Note: the PDK is modified. The flow below ran on ASAP7 with modified .lib files, in which the cells' delays, pin capacitances and power were randomly rescaled. The results are therefore not those of the original ASAP7. The other PDK files (.lef, .gds, wire RC) are unchanged.

`src/rtl/melodia_pkg.sv`:
```
// Shared types and constants for the melody sequencer: state enum, table entry
// layout, default note frequencies and the default 25-entry song.
package melodia_pkg;

   localparam int unsigned NOTA_W_PKG  = 16;
   localparam int unsigned DUR_W_PKG   = 3;
   localparam int unsigned LEN_CANCION = 25;

   typedef enum logic [1:0] {
      REPOSO   = 2'd0,
      SONANDO  = 2'd1,
      SILENCIO = 2'd2
   } estado_t;

   typedef struct packed {
      logic [NOTA_W_PKG-1:0] nota;
      logic [DUR_W_PKG-1:0]  dur;
   } entrada_t;

   // Default note frequencies in Hz
   localparam logic [NOTA_W_PKG-1:0] DO4  = 16'd261;
   localparam logic [NOTA_W_PKG-1:0] RE4  = 16'd293;
   localparam logic [NOTA_W_PKG-1:0] MI4  = 16'd329;
   localparam logic [NOTA_W_PKG-1:0] FA4  = 16'd349;
   localparam logic [NOTA_W_PKG-1:0] SOL4 = 16'd392;
   localparam logic [NOTA_W_PKG-1:0] LA4  = 16'd440;
   localparam logic [NOTA_W_PKG-1:0] SIB4 = 16'd466;
   localparam logic [NOTA_W_PKG-1:0] DO5  = 16'd523;

   // Default song; out-of-range indices return silence with duration 1
   function automatic entrada_t cancion(input logic [31:0] i);
      entrada_t e;
      e.nota = '0;
      e.dur  = 3'd1;
      case (i)
         32'd0:  e.nota = DO4;
         32'd1:  e.nota = DO4;
         32'd2:  e.nota = RE4;
         32'd3:  e.nota = DO4;
         32'd4:  e.nota = FA4;
         32'd5:  begin e.nota = MI4; e.dur = 3'd2; end
         32'd6:  e.nota = DO4;
         32'd7:  e.nota = DO4;
         32'd8:  e.nota = RE4;
         32'd9:  e.nota = DO4;
         32'd10: e.nota = SOL4;
         32'd11: begin e.nota = FA4; e.dur = 3'd2; end
         32'd12: e.nota = DO4;
         32'd13: e.nota = DO4;
         32'd14: e.nota = DO5;
         32'd15: e.nota = LA4;
         32'd16: e.nota = FA4;
         32'd17: e.nota = MI4;
         32'd18: begin e.nota = RE4; e.dur = 3'd2; end
         32'd19: e.nota = SIB4;
         32'd20: e.nota = SIB4;
         32'd21: e.nota = LA4;
         32'd22: e.nota = FA4;
         32'd23: e.nota = SOL4;
         32'd24: begin e.nota = FA4; e.dur = 3'd4; end
         default: e.dur = 3'd1;
      endcase
      return e;
   endfunction

endpackage

```
`src/rtl/tabla_melodia.sv`:
```
// Combinational melody ROM: index -> {nota, dur}. Indices at or beyond LEN read
// as silence with a one-unit duration.
module tabla_melodia
   import melodia_pkg::*;
#(
   parameter int unsigned NOTE_W = 16,
   parameter int unsigned DUR_W  = 3,
   parameter int unsigned LEN    = 25,
   parameter int unsigned IDX_W  = $clog2(LEN)
) (
   input  logic [IDX_W-1:0]  idx,
   output logic [NOTE_W-1:0] nota,
   output logic [DUR_W-1:0]  dur
);

   entrada_t e;

   // Table lookup with out-of-range guard
   always_comb begin
      e.nota = '0;
      e.dur  = 3'd1;
      if (32'(idx) < LEN) begin
         e = cancion(32'(idx));
      end
   end

   assign nota = NOTE_W'(e.nota);
   assign dur  = DUR_W'(e.dur);

endmodule

```
`src/rtl/secuenciador_melodia.sv`:
```
// Melody sequencer: steps through the note table, timing each note in tempo
// units of TICK_DIV cycles followed by GAP_CYC silent cycles.
// Optional feature: define SECUENCIA_BUCLE_EN to let `bucle` wrap playback.
module secuenciador_melodia
   import melodia_pkg::*;
#(
   parameter int unsigned NOTE_W   = 16,
   parameter int unsigned DUR_W    = 3,
   parameter int unsigned LEN      = 25,
   parameter int unsigned IDX_W    = $clog2(LEN),
   parameter int unsigned TICK_DIV = 12_500_000,
   parameter int unsigned GAP_CYC  = 1_250_000
) (
   input  logic              clk,
   input  logic              rst_n,
   input  logic              inicio,
   input  logic              parar,
   input  logic              pausa,
   input  logic              bucle,
   output logic [NOTE_W-1:0] nota,
   output logic              valido,
   output logic [IDX_W-1:0]  indice,
   output logic              ocupado,
   output logic              fin
);

   // Width guards keep a 1-bit counter when the natural width would be zero
   localparam int unsigned PRE_W = (TICK_DIV > 1) ? $clog2(TICK_DIV) : 1;
   localparam int unsigned GAP_W = (GAP_CYC > 0) ? $clog2(GAP_CYC + 1) : 1;

   localparam logic [PRE_W-1:0] PRE_ULT = PRE_W'(TICK_DIV - 1);
   localparam logic [GAP_W-1:0] GAP_ULT = (GAP_CYC > 0) ? GAP_W'(GAP_CYC - 1) : '0;
   localparam logic [IDX_W-1:0] IDX_ULT = IDX_W'(LEN - 1);

   estado_t           estado;
   logic [PRE_W-1:0]  presc;
   logic [DUR_W-1:0]  unidad;
   logic [GAP_W-1:0]  gap;
   logic [DUR_W-1:0]  dur_q;

   logic [IDX_W-1:0]  idx_sig;
   logic [NOTE_W-1:0] rom_nota;
   logic [DUR_W-1:0]  rom_dur;
   logic [DUR_W-1:0]  dur_ef;
   logic              ultimo;
   logic              fin_nota;
   logic              fin_gap;
   logic              avanzar;
   logic              repetir;

   // The ROM always looks one entry ahead: the entry to load when a note starts
   always_comb begin
      idx_sig = indice + IDX_W'(1);
      if (estado == REPOSO || indice == IDX_ULT) begin
         idx_sig = '0;
      end
   end

   tabla_melodia #(
      .NOTE_W (NOTE_W),
      .DUR_W  (DUR_W),
      .LEN    (LEN),
      .IDX_W  (IDX_W)
   ) u_tabla (
      .idx  (idx_sig),
      .nota (rom_nota),
      .dur  (rom_dur)
   );

   assign dur_ef   = (rom_dur == '0) ? DUR_W'(1) : rom_dur;
   assign ultimo   = (indice == IDX_ULT);
   assign fin_nota = (estado == SONANDO) && (presc == PRE_ULT) &&
                     (unidad == dur_q - DUR_W'(1));
   assign fin_gap  = (estado == SILENCIO) && (gap == GAP_ULT);
   // Without a gap the next note follows directly from the end of the current one
   assign avanzar  = (GAP_CYC == 0) ? fin_nota : fin_gap;

`ifdef SECUENCIA_BUCLE_EN
   assign repetir = bucle;
`else
   // bucle is read but has no effect in this build
   assign repetir = bucle & 1'b0;
`endif

   // Sequencer state, counters and registered outputs
   always_ff @(posedge clk) begin
      if (!rst_n || parar) begin
         estado  <= REPOSO;
         presc   <= '0;
         unidad  <= '0;
         gap     <= '0;
         dur_q   <= '0;
         indice  <= '0;
         nota    <= '0;
         valido  <= 1'b0;
         ocupado <= 1'b0;
         fin     <= 1'b0;
      end else if (!pausa) begin
         fin <= 1'b0;
         if (avanzar) begin
            presc  <= '0;
            unidad <= '0;
            gap    <= '0;
            if (!ultimo || repetir) begin
               estado  <= SONANDO;
               indice  <= idx_sig;
               nota    <= rom_nota;
               valido  <= 1'b1;
               ocupado <= 1'b1;
               dur_q   <= dur_ef;
               fin     <= ultimo;
            end else begin
               // Sequence complete: indice stays on the last entry
               estado  <= REPOSO;
               nota    <= '0;
               valido  <= 1'b0;
               ocupado <= 1'b0;
               fin     <= 1'b1;
            end
         end else begin
            unique case (estado)
               REPOSO: begin
                  if (inicio) begin
                     estado  <= SONANDO;
                     indice  <= idx_sig;
                     nota    <= rom_nota;
                     valido  <= 1'b1;
                     ocupado <= 1'b1;
                     dur_q   <= dur_ef;
                     presc   <= '0;
                     unidad  <= '0;
                  end
               end
               SONANDO: begin
                  if (presc == PRE_ULT) begin
                     presc <= '0;
                     if (unidad == dur_q - DUR_W'(1)) begin
                        unidad <= '0;
                        estado <= SILENCIO;
                        nota   <= '0;
                        valido <= 1'b0;
                        gap    <= '0;
                     end else begin
                        unidad <= unidad + DUR_W'(1);
                     end
                  end else begin
                     presc <= presc + PRE_W'(1);
                  end
               end
               SILENCIO: gap <= gap + GAP_W'(1);
               default:  estado <= REPOSO;
            endcase
         end
      end
   end

endmodule
```
`config.mk`:
```
export PLATFORM = asap7
export DESIGN_NAME = secuenciador_melodia
export DESIGN_NICKNAME = d
export VERILOG_FILES = /design/src/rtl/melodia_pkg.sv /design/src/rtl/tabla_melodia.sv /design/src/rtl/secuenciador_melodia.sv
export SDC_FILE = /design/constraint.sdc
export NUM_CORES = 1
export LEC_CHECK = 0
export BC_NLDM_LIB_FILES = /design/modified/asap7sc7p5t_AO_RVT_FF_nldm_211120.lib /design/modified/asap7sc7p5t_INVBUF_RVT_FF_nldm_220122.lib /design/modified/asap7sc7p5t_OA_RVT_FF_nldm_211120.lib /design/modified/asap7sc7p5t_SIMPLE_RVT_FF_nldm_211120.lib /design/modified/asap7sc7p5t_SEQ_RVT_FF_nldm_220123.lib
export BUFFER_PORTS_ARGS = -buffer_cell BUFx4_ASAP7_75t_R
export CORE_UTILIZATION = 53
export CORNER = BC
export CTS_BUF_LIST = BUFx8_ASAP7_75t_R BUFx16f_ASAP7_75t_R
export DETAILED_ROUTE_END_ITERATION = 16
export GPL_TIMING_DRIVEN = 0
export PLACE_DENSITY = 0.75
export SKIP_CTS_REPAIR_TIMING = 1
export SYNTH_ARGS = -nofsm -noshare
export SYNTH_HDL_FRONTEND = slang
export SYNTH_HIERARCHICAL = 1
export SYNTH_MINIMUM_KEEP_SIZE = 0
export SYNTH_SLANG_ARGS = --single-unit
```
`constraint.sdc`:
```
# times in ps, capacitances in fF
create_clock -name clk -period 420 [get_ports clk]
set_clock_uncertainty 10 [all_clocks]
set_input_delay 42 -clock clk [delete_from_list [all_inputs] [get_ports clk]]
set_output_delay 42 -clock clk [all_outputs]
set_load 5 [all_outputs]
```
`asap7_excerpts/config.mk`:
```
# From asap7/config.mk (excerpt)
# A value set with ?= is a default, which the design's own settings replace.
export DONT_USE_CELLS          = *x1p*_ASAP7* *xp*_ASAP7*
export DONT_USE_CELLS          += SDF* ICG*
export IO_PLACER_H             ?= M4
export IO_PLACER_V             ?= M5
export MIN_ROUTING_LAYER       ?= M2
export MIN_CLK_ROUTING_LAYER   ?= M4
export MAX_ROUTING_LAYER       ?= M7
```
`asap7_excerpts/tech.lef`:
```
# From asap7/lef/asap7_tech_1x_201209.lef (excerpt)
LAYER M1
  TYPE ROUTING ;
  DIRECTION VERTICAL ;
  PITCH 0.036 ;
  WIDTH 0.018 ;
END M1
LAYER M2
  TYPE ROUTING ;
  DIRECTION HORIZONTAL ;
  WIDTH 0.018 ;
  PITCH 0.045 0.036 ;
END M2
LAYER M3
  TYPE ROUTING ;
  DIRECTION VERTICAL ;
  PITCH 0.036 ;
  WIDTH 0.018 ;
END M3
LAYER M4
  TYPE ROUTING ;
  DIRECTION HORIZONTAL ;
  PITCH 0.048 ;
  WIDTH 0.024 ;
END M4
LAYER M5
  TYPE ROUTING ;
  DIRECTION VERTICAL ;
  PITCH 0.048 ;
  WIDTH 0.024 ;
END M5
LAYER M6
  TYPE ROUTING ;
  DIRECTION HORIZONTAL ;
  PITCH 0.064 ;
  WIDTH 0.032 ;
END M6
LAYER M7
  TYPE ROUTING ;
  DIRECTION VERTICAL ;
  PITCH 0.064 ;
  WIDTH 0.032 ;
  TYPE ROUTING ;
  DIRECTION VERTICAL ;
END M7
# From asap7/lef/asap7sc7p5t_28_R_1x_220121a.lef (excerpt)
SITE asap7sc7p5t
  CLASS CORE ;
  SIZE 0.054 BY 0.270 ;
END asap7sc7p5t
```
`asap7_excerpts/setRC.tcl`:
```
# From asap7/setRC.tcl (excerpt)
# kohm/um and fF/um, for estimates until the routed wires are extracted.
set_layer_rc -layer M2 -resistance 4.62311E-02 -capacitance 1.84542E-01
set_layer_rc -layer M3 -resistance 3.63251E-02 -capacitance 1.53955E-01
set_layer_rc -layer M4 -resistance 2.03083E-02 -capacitance 1.89434E-01
set_layer_rc -layer M5 -resistance 1.93005E-02 -capacitance 1.71593E-01
set_layer_rc -layer M6 -resistance 1.18619E-02 -capacitance 1.76146E-01
set_layer_rc -layer M7 -resistance 1.25311E-02 -capacitance 1.47030E-01
set_wire_rc -signal -resistance 3.23151E-02 -capacitance 1.73323E-01
set_wire_rc -clock -resistance 5.13971E-02 -capacitance 1.44549E-01
```
`asap7_excerpts/modified/cells.lib`:
```
/* modified .lib: these are not the original PDK's values */
/* Excerpt of the modified library that the flow read. It holds, for a selection of cell families,
   the type with the most total area after synthesis (run 1). It also covers part of the worst setup
   path after synthesis (run 1). Delay tables are given for some arcs of that path, cut to the rows
   and columns near its slews and loads. Further tables are examples, with their first few index
   points only. Units and nominal conditions, the same in each file, are given once. Other cells,
   attributes and tables are omitted. */
/* /design/modified/asap7sc7p5t_AO_RVT_FF_nldm_211120.lib (modified) */
library (asap7sc7p5t_AO_RVT_FF_nldm_211120) {
  delay_model : table_lookup;
  capacitive_load_unit (1,ff);
  leakage_power_unit : "1pW";
  time_unit : "1ps";
  voltage_unit : "1V";
  nom_voltage : 0.77;
  lu_table_template (delay_template_7x7_x1) {
    variable_1 : input_net_transition;
    variable_2 : total_output_net_capacitance;
  }
  power_lut_template (power_template_7x7_x1) {
    variable_1 : input_transition_time;
    variable_2 : total_output_net_capacitance;
  }
  cell (AO21x1_ASAP7_75t_R) {
    area : 0.08748;
    leakage_power () {
      value : 176.332;
    }
    pin (Y) {
      direction : output;
      function : "(A1 * A2) + (B)";
      max_capacitance : 46.08;
      timing () {
        related_pin : "A1";
        timing_sense : positive_unate;
        timing_type : combinational;
        cell_rise (delay_template_7x7_x1) {
          index_1 ("5, 10");
          index_2 ("0.72, 1.44, 2.88");
          values ( \
            "12.1824, 14.4298, 18.4553", \
            "13.0499, 15.3009, 19.321" \
          );
        }
      }
      internal_power () {
        related_pin : "B";
        when : "(!A1 * !A2)";
        rise_power (power_template_7x7_x1) {
          index_1 ("5, 10");
          index_2 ("0.72, 1.44");
          values ( \
            "0.153212, 0.16042", \
            "0.145856, 0.151787" \
          );
        }
      }
    }
    pin (A1) {
      direction : input;
      capacitance : 0.644808;
    }
    pin (A2) {
      direction : input;
      capacitance : 0.65954;
    }
    pin (B) {
      direction : input;
      capacitance : 0.659842;
    }
  }
}
/* /design/modified/asap7sc7p5t_INVBUF_RVT_FF_nldm_220122.lib (modified) */
library (asap7sc7p5t_INVBUF_RVT_FF_nldm_211120) {
  lu_table_template (delay_template_7x7_x1) {
    variable_1 : input_net_transition;
    variable_2 : total_output_net_capacitance;
  }
  cell (BUFx2_ASAP7_75t_R) {
    area : 0.0729;
    leakage_power () {
      value : 167.869;
    }
    pin (Y) {
      direction : output;
      function : "A";
      max_capacitance : 92.16;
      timing () {
        related_pin : "A";
        timing_sense : positive_unate;
        timing_type : combinational;
        cell_rise (delay_template_7x7_x1) {
          index_1 ("5, 10, 20");
          index_2 ("1.44, 2.88");
          values ( \
            "18.2229, 21.507", \
            "20.4125, 23.6883", \
            "24.2929, 27.5483" \
          );
        }
      }
    }
    pin (A) {
      direction : input;
      capacitance : 0.444322;
    }
  }
  cell (INVx1_ASAP7_75t_R) {
    area : 0.04374;
    leakage_power () {
      value : 52.1859;
    }
    pin (Y) {
      direction : output;
      function : "!A";
      max_capacitance : 46.08;
      timing () {
        related_pin : "A";
        timing_sense : negative_unate;
        timing_type : combinational;
        cell_rise (delay_template_7x7_x1) {
          index_1 ("5, 10");
          index_2 ("0.72, 1.44, 2.88");
          values ( \
            "9.0091, 12.4347, 19.1425", \
            "11.5729, 15.3517, 22.0294" \
          );
        }
      }
    }
    pin (A) {
      direction : input;
      capacitance : 0.711065;
    }
  }
}
/* /design/modified/asap7sc7p5t_OA_RVT_FF_nldm_211120.lib (modified) */
library (asap7sc7p5t_OA_RVT_FF_nldm_211120) {
  lu_table_template (delay_template_7x7_x1) {
    variable_1 : input_net_transition;
    variable_2 : total_output_net_capacitance;
  }
  cell (OAI21x1_ASAP7_75t_R) {
    area : 0.11664;
    leakage_power () {
      value : 175.823;
    }
    pin (Y) {
      direction : output;
      function : "(!A1 * !A2) + (!B)";
      max_capacitance : 46.08;
      timing () {
        related_pin : "A1";
        timing_sense : negative_unate;
        timing_type : combinational;
        cell_rise (delay_template_7x7_x1) {
          index_1 ("5, 10, 20");
          index_2 ("0.72, 1.44, 2.88");
          values ( \
            "11.9698, 14.9779, 20.7978", \
            "14.3333, 17.2942, 23.1319", \
            "18.2778, 21.94, 28.1933" \
          );
        }
      }
    }
    pin (A1) {
      direction : input;
      capacitance : 0.879839;
    }
    pin (A2) {
      direction : input;
      capacitance : 0.766033;
    }
    pin (B) {
      direction : input;
      capacitance : 0.979012;
    }
  }
}
/* /design/modified/asap7sc7p5t_SIMPLE_RVT_FF_nldm_211120.lib (modified) */
library (asap7sc7p5t_SIMPLE_RVT_FF_nldm_250407) {
  lu_table_template (delay_template_7x7) {
    variable_1 : input_net_transition;
    variable_2 : total_output_net_capacitance;
  }
  power_lut_template (power_template_7x7) {
    variable_1 : input_transition_time;
    variable_2 : total_output_net_capacitance;
  }
  cell (AND2x2_ASAP7_75t_R) {
    area : 0.08748;
    cell_leakage_power : 207.454;
    leakage_power () {
      value : 207.454;
    }
    pin (Y) {
      direction : output;
      function : "(A * B)";
      max_capacitance : 92.16;
      timing () {
        related_pin : "B";
        timing_sense : positive_unate;
        timing_type : combinational;
        cell_rise (delay_template_7x7) {
          index_1 ("10, 20");
          index_2 ("1.44, 2.88");
          values ( \
            "17.4481, 20.1736", \
            "20.3547, 23.0788" \
          );
        }
      }
      internal_power () {
        related_pin : "B";
        rise_power (power_template_7x7) {
          index_1 ("5, 10");
          index_2 ("1.44, 2.88, 5.76");
          values ( \
            "0.565925, 0.584823, 0.603013", \
            "0.557367, 0.573886, 0.593916" \
          );
        }
      }
    }
    pin (A) {
      direction : input;
      capacitance : 0.469387;
    }
    pin (B) {
      direction : input;
      capacitance : 0.478919;
    }
  }
  cell (NAND2x1_ASAP7_75t_R) {
    area : 0.08748;
    cell_leakage_power : 143.855;
    leakage_power () {
      value : 143.855;
    }
    pin (Y) {
      direction : output;
      function : "(!A) + (!B)";
      max_capacitance : 46.08;
      timing () {
        related_pin : "A";
        timing_sense : negative_unate;
        timing_type : combinational;
        cell_rise (delay_template_7x7) {
          index_1 ("5, 10, 20");
          index_2 ("0.72, 1.44, 2.88");
          values ( \
            "12.6406, 15.9042, 22.2484", \
            "15.3122, 18.5954, 24.9827", \
            "20.0397, 23.9462, 30.5853" \
          );
        }
      }
    }
    pin (A) {
      direction : input;
      capacitance : 0.992662;
    }
    pin (B) {
      direction : input;
      capacitance : 0.994106;
    }
  }
  cell (NOR2x1_ASAP7_75t_R) {
    area : 0.08748;
    cell_leakage_power : 66.5157;
    leakage_power () {
      value : 66.5157;
    }
    pin (Y) {
      direction : output;
      function : "(!A * !B)";
      max_capacitance : 46.08;
      timing () {
        related_pin : "A";
        timing_sense : negative_unate;
        timing_type : combinational;
        cell_rise (delay_template_7x7) {
          index_1 ("5, 10");
          index_2 ("0.72, 1.44, 2.88");
          values ( \
            "8.10003, 10.3552, 14.766", \
            "9.55497, 11.8821, 16.315" \
          );
        }
      }
    }
    pin (A) {
      direction : input;
      capacitance : 1.12212;
    }
    pin (B) {
      direction : input;
      capacitance : 1.13732;
    }
  }
  cell (OR3x1_ASAP7_75t_R) {
    area : 0.08748;
    cell_leakage_power : 173.28;
    leakage_power () {
      value : 173.28;
    }
    pin (Y) {
      direction : output;
      function : "(A) + (B) + (C)";
      max_capacitance : 46.08;
    }
    pin (A) {
      direction : input;
      capacitance : 0.509882;
    }
    pin (B) {
      direction : input;
      capacitance : 0.478286;
    }
    pin (C) {
      direction : input;
      capacitance : 0.504089;
    }
  }
  cell (OR5x1_ASAP7_75t_R) {
    area : 0.11664;
    pin (Y) {
      direction : output;
      function : "(A) + (B) + (C) + (D) + (E)";
      max_capacitance : 46.08;
      timing () {
        related_pin : "E";
        timing_sense : positive_unate;
        timing_type : combinational;
        cell_fall (delay_template_7x7) {
          index_1 ("10, 20, 40, 80");
          index_2 ("1.44, 2.88, 5.76");
          values ( \
            "45.8093, 52.4689, 63.4268", \
            "47.6887, 54.3391, 65.2806", \
            "50.775, 57.4322, 68.4145", \
            "54.7866, 61.6436, 72.7822" \
          );
        }
      }
    }
    pin (A) {
      direction : input;
      capacitance : 0.442525;
    }
    pin (B) {
      direction : input;
      capacitance : 0.407533;
    }
    pin (C) {
      direction : input;
      capacitance : 0.40597;
    }
    pin (D) {
      direction : input;
      capacitance : 0.406286;
    }
    pin (E) {
      direction : input;
      capacitance : 0.438086;
    }
  }
  cell (TIELOx1_ASAP7_75t_R) {
    area : 0.04374;
    cell_leakage_power : 3.12483;
    leakage_power () {
      value : 3.12483;
    }
    pin (L) {
      direction : output;
      function : "0";
    }
  }
  cell (XOR2x2_ASAP7_75t_R) {
    area : 0.16038;
    cell_leakage_power : 421.112;
    leakage_power () {
      value : 421.112;
    }
    pin (Y) {
      direction : output;
      function : "(A * !B) + (!A * B)";
      max_capacitance : 92.16;
      timing () {
        related_pin : "B";
        timing_sense : non_unate;
        timing_type : combinational;
        cell_rise (delay_template_7x7) {
          index_1 ("20, 40, 80");
          index_2 ("1.44, 2.88");
          values ( \
            "48.4824, 52.9684", \
            "56.0557, 60.5217", \
            "67.0954, 71.5674" \
          );
        }
      }
    }
    pin (A) {
      direction : input;
      capacitance : 0.756828;
    }
    pin (B) {
      direction : input;
      capacitance : 0.822122;
    }
  }
}
/* /design/modified/asap7sc7p5t_SEQ_RVT_FF_nldm_220123.lib (modified) */
library (asap7sc7p5t_SEQ_RVT_FF_nldm_220123) {
  lu_table_template (delay_template_7x7) {
    variable_1 : input_net_transition;
    variable_2 : total_output_net_capacitance;
  }
  power_lut_template (passive_power_template_7x1) {
    variable_1 : input_transition_time;
  }
  cell (DFFHQNx1_ASAP7_75t_R) {
    area : 0.2916;
    leakage_power () {
      value : 354.14;
    }
    pin (QN) {
      direction : output;
      function : "IQN";
      max_capacitance : 46.08;
      timing () {
        related_pin : "CLK";
        timing_sense : non_unate;
        timing_type : rising_edge;
        cell_fall (delay_template_7x7) {
          index_1 ("5, 10");
          index_2 ("2.88, 5.76");
          values ( \
            "68.1674, 82.6978", \
            "70.6758, 85.2046" \
          );
        }
      }
    }
    pin (CLK) {
      direction : input;
      capacitance : 0.407168;
      internal_power () {
        when : "(!D * !QN)";
        fall_power (passive_power_template_7x1) {
          index_1 ("5, 10");
          values ( \
            "0.905123, 0.897817" \
          );
        }
      }
    }
    pin (D) {
      direction : input;
      capacitance : 0.484653;
    }
    ff (IQN,IQNN) {
      clocked_on : "CLK";
      next_state : "!D";
    }
  }
}
```
# results with the modified .lib
* Use of the excerpt's cells after synthesis (run 1)
** Instances and area
- DFFHQNx1 :: count 77, area 22.453 µm²
- AND2x2 :: count 46, area 4.024 µm²
- AO21x1 :: count 31, area 2.712 µm²
- BUFx2 :: count 33, area 2.406 µm²
- INVx1 :: count 55, area 2.406 µm²
- XOR2x2 :: count 14, area 2.245 µm²
- OR3x1 :: count 23, area 2.012 µm²
- NAND2x1 :: count 21, area 1.837 µm²
- OAI21x1 :: count 15, area 1.750 µm²
- OR5x1 :: count 12, area 1.400 µm²
- NOR2x1 :: count 8, area 0.700 µm²
- TIELOx1 :: count 1, area 0.044 µm²
- types not in the excerpt (27) :: count 181, area 20.354 µm²
- total :: count 517, area 64.342 µm²

* Worst setup path after synthesis (run 1), arc by arc
OpenSTA, ideal clock, no wires.
** Start of the path
- Path kind :: register to register
- Clock arrival at the launching flip-flop :: 0.0 ps
** Arc by arc
- DFFHQNx1 :: timing arc CLK -> QN, edge in and out rise -> fall, slew at the input 0.0 ps, fanout 5, output load 3.16 fF, arc delay 67.1 ps
- OR4x1 :: timing arc A -> Y, edge in and out fall -> fall, slew at the input 42.7 ps, fanout 6, output load 3.82 fF, arc delay 53.1 ps
- OR5x1 :: timing arc E -> Y, edge in and out fall -> fall, slew at the input 33.1 ps, fanout 7, output load 3.56 fF, arc delay 59.0 ps
- OR5x1 :: timing arc D -> Y, edge in and out fall -> fall, slew at the input 33.9 ps, fanout 4, output load 2.17 fF, arc delay 53.3 ps
- OR2x2 :: timing arc B -> Y, edge in and out fall -> fall, slew at the input 25.1 ps, fanout 3, output load 1.44 fF, arc delay 28.3 ps
- OR5x1 :: timing arc E -> Y, edge in and out fall -> fall, slew at the input 11.2 ps, fanout 4, output load 2.63 fF, arc delay 51.5 ps
- XOR2x2 :: timing arc B -> Y, edge in and out fall -> rise, slew at the input 27.9 ps, fanout 1, output load 0.48 fF, arc delay 48.5 ps
- AND2x2 :: timing arc B -> Y, edge in and out rise -> rise, slew at the input 11.3 ps, fanout 1, output load 0.48 fF, arc delay 16.0 ps
** At the end point
- Arrival time :: 376.8 ps
- Required time :: 385.3 ps
- Slack :: 8.5 ps

# results with the modified .lib
==> results of run 1 <==
[cell type report]
cell class                      instances  area, um^2
Clock buffer                           10        1.75
Inverter                               57        2.61
Sequential cell                        77        22.5
Timing Repair Buffer                   33        3.28
Tie cell                                6       0.262
Tap cell                               80        2.33
Multi-Input combinational cell        341        35.8
Buffer                                 41        3.46
Fill cell                             621        46.2
Clock inverter                          5       0.248
[cell families (layout without fill, tap and decap cells)]
group | count (synthesis) | after routing | synth area share
AOI/OAI and AO/OA | 119 | 119 | 0.211
xor gates and xnor gates | 21 | 21 | 0.0523
buffers and inverters | 98 | 146 | 0.0943
DFF | 77 | 77 | 0.349
other | 1 | 6 | 0.000680
and+or+nand+nor | 201 | 201 | 0.293
[worst paths after layout]
path / start / endpoint / slack (ps) / cells after the start
worst min-delay path: rst_n / valido / 15 / 3
worst min register to register: dur_q[0] / dur_q[0] / 55 / 1
worst max register to register: gap[0] / gap[19] / 10 / 7
worst max-delay path: gap[0] / gap[19] / 10 / 7
[Yosys cell counts (14+ instances only)]
library cell | n | area (um^2)
OR4x1 | 19 | 1.94
NAND2x1 | 21 | 1.84
DFFHQNx1 | 77 | 22.5
AO32x1 | 22 | 2.57
OR3x1 | 23 | 2.01
AO21x1 | 31 | 2.71
OAI21x1 | 15 | 1.75
INVx1 | 55 | 2.41
BUFx2 | 33 | 2.41
OA21x2 | 17 | 1.74
AND3x1 | 44 | 3.85
XOR2x2 | 14 | 2.25
AND2x2 | 46 | 4.02
[metal layers]
layer | up-vias | wire (um) | GRT usage | share of wire
M1 | 1915 | - | - | -
M2 | 2519 | 466 | 0.209 | 0.40
M3 | 269 | 551 | 0.161 | 0.48
M4 | 32 | 113 | 0.0263 | 0.097
M5 | 2 | 27 | 0.0230 | 0.023
M6 | 0 | 0 | 0 | 0
M7 | - | 0 | 0 | 0
[power by group through the flow]
stage,combinational [uW],sequential (uW),clock (uW)
finish,36.0,347,163
global route,37.8,346,174
CTS,35.7,347,166
detailed placement,35.7,359,0
global placement,35.3,359,0
floorplan,28.2,359,0
[registers in the layout, indices dropped and copies added (netlist names)]
name / cells
presc: 24
gap: 21
nota: 16
indice: 5
dur_q: 3
unidad: 3
estado: 2
fin: 1
ocupado: 1
valido: 1
[worst max-delay path, cell delays in order, from the launching register on]
cell	delay, ps
DFFHQNx1	74
OR4x1	51
OR5x1	56
OR5x1	56
OR2x2	30
OR5x1	54
XOR2x2	50
AND2x2	16
[stage by stage]
step | hold WS, ps | std cells | TNS, ps | setup WS, ps | utilization
2_1_floorplan | 31.9 | 522 | 0 | 8.51 | -
3_3_place_gp | 53.4 | 630 | -8.80 | -8.80 | 0.589
3_5_place_dp | 54.6 | 630 | -10.8 | -10.8 | 0.589
4_1_cts | -2.62 | 645 | -4.50 | -4.50 | 0.606
5_1_grt | 12.9 | 650 | -0.721 | -0.721 | 0.610
6_report | 15.3 | 650 | 0 | 10.1 | 0.610
==> flow_summary_export.csv, run 1 <==
group,metric,value,unit
grt,grt_pass1_vias,4201,
clocking,clock_path_buffers,2,
final_layout,layout_commonest_cell,"DFFHQNx1",
sta,max_slew.worst_pin.slew,93.9,ps
worst_setup_path,crit_fanout,7,
power_and_ir_drop,swShare,0.188,
synthesis,syn_inst,517,
grt,grt_use_total,0.0855,
final_layout,stdcell_area,72.2,um^2
worst_setup_path,start_kind,"register",
grt,overflow,0,
floorplanning,pin_count,30,
final_layout,nNetsFinal,572,
placed_design,dp_hpwl,865,um
detailed_routing,drt_iter0_drc,60,
floorplanning,dieArea,169,um^2
detailed_routing,vias_per_cell,7.29,
detailed_routing,wl_per_cell,1.78,um
worst_setup_path,worstPathRequired,456,ps
job,maxCapViolCount,0,
power_and_ir_drop,seqPwrFrac,0.636,
worst_setup_path,crit_arrival,446,ps
clocking,clock_tree.root_cell,"BUFx8",
synthesis,netlist_area,64.3,um^2
clocking,clk-insertion-delay-late,57,ps
final_layout,num_antenna_cells,0,
power_and_ir_drop,p_clk_frac,0.298,
final_layout,layout_common_cells,"77 x DFFHQNx1, 58 x INVx1, 46 x AND2x2",
clocking,clk_pin_slew_worst_paths,16,ps
synthesis,seq_area_frac_synth,0.349,
placed_design,routabilityCongestion,0.584,
synthesis,yosys_warnings,33,
synthesis,ys.flop_type,"DFFHQNx1",
floorplanning,coreArea,118,um^2
clocking,htree_levels,3,
final_layout,layout-drive-gt1-share,0.358,
worst_setup_path,critPathKind,"register to register",
sta,fmax,2440,MHz
synthesis,async_reset_ff_frac,0,
synthesis,yosysUniqueCellTypes,39,
sta,slew_viol_final,0,
power_and_ir_drop,p_sw,103,uW
power_and_ir_drop,peakVddDrop,4.18,mV
clocking,tritoncts,"done",
power_and_ir_drop,p_total,545,uW
floorplanning,row_count,40,
sta,hold_violations,0,
floorplanning,fp.dieH,13.0,um
sta,fin_crit_sh,0.976,
grt,grt_max_degree,12,
floorplanning,die_x,13.0,um
outcome,outcome,"completed",
power_and_ir_drop,p_comb_frac,0.066,
sta,finalCriticalPeriod,410,ps
clocking,numCtsBuffers,9,
power_and_ir_drop,p_leak,0.107,uW
grt,grt_pass1_wl,1.90,mm
synthesis,ys_ff_latch,77,
worst_setup_path,cp-end-kind,"register",
synthesis,syn_avg_cell_area,0.124,um^2
min_path,hp-class,"primary input to register",
detailed_routing,drc,0,
floorplanning,initial_utilization,0.543,
placed_design,io_buffers,28,
detailed_routing,vias,4737,
power_and_ir_drop,power_density,7560,mW/mm^2
detailed_routing,final_antenna_net_count,0,
detailed_routing,wirelength,1.16,mm
placed_design,dpl_cell_area,69.8,um^2
sta,setup_viol,0,
sta,relSlewSlack,0.706,
power_and_ir_drop,p_int,443,uW
final_layout,area_growth,12.2,%
clocking,cts.sinks,77,
detailed_routing,dr.pass1.iters,4,
Note: power is estimated with default switching activity, not from simulation.
==> inputs of run 2 (changes only) <==
--- a/config.mk
+++ b/config.mk
@@ -12,7 +12,7 @@
 export CTS_BUF_LIST = BUFx8_ASAP7_75t_R BUFx16f_ASAP7_75t_R
 export DETAILED_ROUTE_END_ITERATION = 16
 export GPL_TIMING_DRIVEN = 0
-export PLACE_DENSITY = 0.75
+export PLACE_DENSITY = 0.72
 export SKIP_CTS_REPAIR_TIMING = 1
 export SYNTH_ARGS = -nofsm -noshare
 export SYNTH_HDL_FRONTEND = slang
==> constraint.sdc (replaced) <==
# times in ps, capacitances in fF
create_clock -name clk -period 510 [get_ports clk]
set_clock_uncertainty 10 [all_clocks]
set_input_delay 51 -clock clk [delete_from_list [all_inputs] [get_ports clk]]
set_output_delay 51 -clock clk [all_outputs]
set_load 5 [all_outputs]
# results with the modified .lib
==> flow_summary_export.csv, run 2 (synthesized netlist as in run 1, its figures left out) <==
group,metric,value,unit
detailed_routing,wl_per_cell,1.84,um
grt,grt_pass1_vias,4440,
grt,grt_use_total,0.0908,
floorplanning,pin_count,30,
final_layout,nNetsFinal,567,
worst_setup_path,worstRegToRegCells,7,
sta,final.setup.worst_slack,83.6,ps
placed_design,dp_hpwl,888,um
final_layout,fill_cells,659,
floorplanning,dieArea,169,um^2
worst_setup_path,max_stage_delay,77,ps
clocking,clock_tree.root_cell,"BUFx8",
min_path,hold_depth,2,
clocking,clk-insertion-delay-late,58,ps
sta,hold_violations,0,
detailed_routing,vias_per_cell,7.24,
sta,slew_viol_final,0,
placed_design,dp_cells,630,
detailed_routing,dr.pass1.iters,4,
worst_setup_path,crit_fanout,7,
grt,grt_max_degree,15,
worst_setup_path,worstPathRequired,548,ps
sta,relSlewSlack,0.722,
grt,grt_pass1_wl,2.00,mm
detailed_routing,wirelength,1.19,mm
final_layout,layout-drive-gt1-share,0.359,
sta,setup_viol,0,
floorplanning,row_count,40,
final_layout,stdcell_area,71.8,um^2
final_layout,top_register,"presc",
final_layout,area_growth,11.6,%
sta,finalCriticalPeriod,426,ps
power_and_ir_drop,p_total,456,uW
power_and_ir_drop,peakVddDrop,4.15,mV
worst_setup_path,start_kind,"register",
final_layout,num_antenna_cells,0,
clocking,numCtsBuffers,9,
final_layout,layout_commonest_cell,"DFFHQNx1",
clocking,tritoncts,"done",
detailed_routing,final_antenna_net_count,0,
placed_design,routabilityCongestion,0.559,
worst_setup_path,crit_arrival,464,ps
power_and_ir_drop,power_density,6350,mW/mm^2
worst_setup_path,critPathKind,"register to register",
power_and_ir_drop,p_leak,0.105,uW
floorplanning,die_x,13.0,um
detailed_routing,drc,0,
sta,fin_crit_sh,0.836,
clocking,htree_levels,3,
final_layout,multiInputGateArea,35.8,um^2
worst_setup_path,crit_path_frequent_cell,"OR5x1",
floorplanning,initial_utilization,0.543,
min_path,hp-class,"primary input to register",
sta,max_slew.worst_pin.slew,88.9,ps
sta,final.setup.tns,0,ps
final_layout,seq_area,22.5,um^2
detailed_routing,drt_iter0_drc,130,
final_layout,largest_register_ffs,24,
detailed_routing,vias,4676,
final_layout,layout_common_cells,"77 x DFFHQNx1, 55 x INVx1, 46 x AND2x2",
final_layout,final_cells,646,
job,maxCapViolCount,0,
placed_design,io_buffers,28,
placed_design,place_ws,78.2,ps
worst_setup_path,crit_chain,"OR4x1 -> OR5x1 -> OR5x1 -> OR2x2 -> OR5x1 -> XOR2x2 -> AND2x2",
final_layout,reg.largest.list,"presc: 24 flops, gap: 21 flops, nota: 16 flops",
outcome,outcome,"completed",
floorplanning,coreArea,118,um^2
worst_setup_path,cpMaxStageDelayCell,"DFFHQNx1",
placed_design,dpl_cell_area,69.8,um^2
sta,fmax,2350,MHz
clocking,clock_path_buffers,2,
clocking,cts.sinks,77,
grt,overflow,0,
sta,grt_setup_unrepaired,"false",
floorplanning,fp.dieH,13.0,um
worst_setup_path,cp-end-kind,"register",
clocking,clk_pin_slew_worst_paths,18,ps
[run 2: metal layers]
| metal | up-vias | global-route usage | routed length, um |
|---|---|---|---|
| M4 | 25 | 0.0337 | 98 |
| M3 | 244 | 0.195 | 619 |
| M6 | 0 | 0 | 0 |
| M5 | 0 | 0.0180 | 21 |
| M2 | 2501 | 0.194 | 451 |
| M1 | 1906 | - | - |
| M7 | - | 0 | 0 |
[run 2: final cells by class]
class                   count  share of cell area
inverters                  57              0.0363
well taps                  80              0.0325
clock inverters             7             0.00690
repair buffers             28              0.0398
multi-input cells         341               0.498
plain buffers              41              0.0481
clock buffers               9              0.0219
flip-flops and latches     77               0.313
tie cells                   6             0.00365
[run 2: worst max-delay path: cells and delay by family (launching register included)]
family	cells	cell delay [ps]
xor+xnor	1	51
flops	1	77
simple gates	6	278
[run 2: worst paths after layout]
check / start / end / slack, ps
max: gap[0] / gap[19] / 84
min: rst_n / valido / 5
max reg2reg: gap[0] / gap[19] / 84
min reg2reg: dur_q[0] / dur_q[0] / 55
[run 2: report_power, final]
group          leakage [uW]  internal [uW]  switching [uW]
combinational        0.0723           11.6            17.6
sequential           0.0298            284           0.996
clock               0.00317           65.3            76.3
total                 0.105            361            94.9
[run 2: per-stage QoR]
step | utilization | hold slack (ps)
floorplan | - | 40.9
global placement | 0.589 | 53.5
detailed placement | 0.589 | 54.4
CTS | 0.607 | 5.02
global route | 0.607 | 2.85
finish | 0.607 | 4.80
==> inputs of run 3 (changes only) <==
==> constraint.sdc (replaced) <==
# times in ps, capacitances in fF
create_clock -name clk -period 440 [get_ports clk]
set_clock_uncertainty 10 [all_clocks]
set_input_delay 44 -clock clk [delete_from_list [all_inputs] [get_ports clk]]
set_output_delay 44 -clock clk [all_outputs]
set_load 5 [all_outputs]
# results with the modified .lib
==> flow_summary_export.csv, run 3 (synthesized netlist as in run 1, its figures left out) <==
group,metric,value,unit
grt,grt_max_degree,15,
sta,max_slew.worst_pin.slew,89.7,ps
floorplanning,coreArea,118,um^2
clocking,tritoncts,"done",
floorplanning,pin_count,30,
min_path,hold_depth,3,
grt,grt_pass1_vias,4440,
power_and_ir_drop,p_leak,0.105,uW
clocking,clk-insertion-delay-late,58,ps
clocking,clk_pin_slew_worst_paths,18,ps
final_layout,top_register,"presc",
final_layout,layout_commonest_cell,"DFFHQNx1",
final_layout,fill_cells,659,
worst_setup_path,crit_fanout,7,
sta,fmax,2350,MHz
detailed_routing,drt_iter0_drc,121,
worst_setup_path,cp-end-kind,"register",
detailed_routing,dr.pass1.iters,4,
detailed_routing,drt-m2-wl,449,um
worst_setup_path,worstRegToRegCells,7,
sta,grt_setup_unrepaired,"false",
detailed_routing,vias_per_cell,7.21,
outcome,outcome,"completed",
floorplanning,dieArea,169,um^2
detailed_routing,final_antenna_net_count,0,
detailed_routing,vias,4663,
grt,grt_use_total,0.0908,
detailed_routing,wirelength,1.19,mm
sta,final.setup.tns,0,ps
sta,holdWs,15.1,ps
final_layout,layout_common_cells,"77 x DFFHQNx1, 55 x INVx1, 46 x AND2x2",
worst_setup_path,cp_top_family,"simple AND/OR/NAND/NOR gates",
final_layout,area_growth,11.7,%
floorplanning,die_x,13.0,um
floorplanning,initial_utilization,0.543,
placed_design,io_buffers,28,
final_layout,layout-drive-gt1-share,0.360,
floorplanning,row_count,40,
worst_setup_path,critPathKind,"register to register",
grt,overflow,0,
sta,slew_viol_final,0,
final_layout,num_antenna_cells,0,
worst_setup_path,r2r_start,"gap[0]",
worst_setup_path,max_stage_delay,76,ps
sta,fin_crit_sh,0.968,
power_and_ir_drop,power_density,7360,mW/mm^2
sta,finalCriticalPeriod,426,ps
clocking,numCtsBuffers,9,
placed_design,dp_hpwl,888,um
clocking,htree_levels,3,
sta,relSlewSlack,0.720,
worst_setup_path,critPathBufInv,0,
job,maxCapViolCount,0,
placed_design,dp_cells,630,
floorplanning,fp.dieH,13.0,um
worst_setup_path,worstPathRequired,478,ps
final_layout,largest_register_ffs,24,
worst_setup_path,crit_start,"gap[0]",
detailed_routing,wl_m4,99,um
clocking,cts.sinks,77,
worst_setup_path,cpMaxStageDelayCell,"DFFHQNx1",
min_path,worstHoldStart,"rst_n",
clocking,clock_tree.root_cell,"BUFx8",
detailed_routing,dr.max_layer_used,"M5",
detailed_routing,route.m3.wl,620,um
final_layout,reg.largest.list,"presc: 24 flops, gap: 21 flops, nota: 16 flops",
placed_design,routabilityCongestion,0.559,
sta,hold_violations,0,
worst_setup_path,start_kind,"register",
final_layout,final_cells,647,
detailed_routing,wl_per_cell,1.84,um
power_and_ir_drop,peakVddDrop,4.83,mV
min_path,hp-class,"primary input to register",
clocking,clock_path_buffers,2,
final_layout,nNetsFinal,568,
worst_setup_path,crit_cells,7,
worst_setup_path,crit_arrival,464,ps
worst_setup_path,crit_path_frequent_cell,"OR5x1",
grt,grt_pass1_wl,2.00,mm
worst_setup_path,crit_chain,"OR4x1 -> OR5x1 -> OR5x1 -> OR2x2 -> OR5x1 -> XOR2x2 -> AND2x2",
detailed_routing,drc,0,
sta,setup_viol,0,
-- run 3: cell count changes in the layout (fill, tap and decap cells not counted) --
cell	delta
BUFx2	+1
-- run 3: final cells by class --
class,count,area [um^2],share of cell area
multi-input cells,341,35.8,0.498
flip-flops and latches,77,22.5,0.312
plain buffers,41,3.46,0.0481
repair buffers,29,2.93,0.0408
inverters,57,2.61,0.0363
well taps,80,2.33,0.0324
clock buffers,9,1.57,0.0219
clock inverters,7,0.496,0.00690
tie cells,6,0.262,0.00365
-- run 3: final timing paths --
kind | to | slack, ps
max | gap[19] | 14
min | valido | 15
max reg2reg | gap[19] | 14
min reg2reg | dur_q[0] | 55
-- run 3: per-layer routing --
metal  vias to the layer above  global-route usage
M6                           0                   0
M1                        1908                   -
M3                         221               0.195
M5                           0              0.0180
M2                        2507               0.194
M4                          27              0.0337
M7                           -                   0
-- run 3: worst register-to-register path: stages, from the launching register on --
cell and delay [ps]:
DFFHQNx1 76, OR4x1 56, OR5x1 64, OR5x1 57, OR2x2 30, OR5x1 55
XOR2x2 52, AND2x2 16
-- run 3: report_power, final --
| group | total (uW) | switching (uW) | internal [uW] |
|---|---|---|---|
| Combinational | 34.2 | 20.5 | 13.6 |
| Clock | 164 | 88.7 | 75.7 |
| Sequential | 330 | 1.15 | 329 |
| Total | 529 | 110 | 418 |
-- run 3: per-stage QoR --
step	power [uW]	util	instance area (um^2)	worst slack, ps
after CTS	532	0.607	71.8	14.7
final	529	0.607	71.9	13.9
after global routing	540	0.607	71.9	2.10
after floorplan	369	-	64.6	28.5
after global placement	376	0.589	69.8	12.0
after detailed placement	376	0.589	69.8	8.20
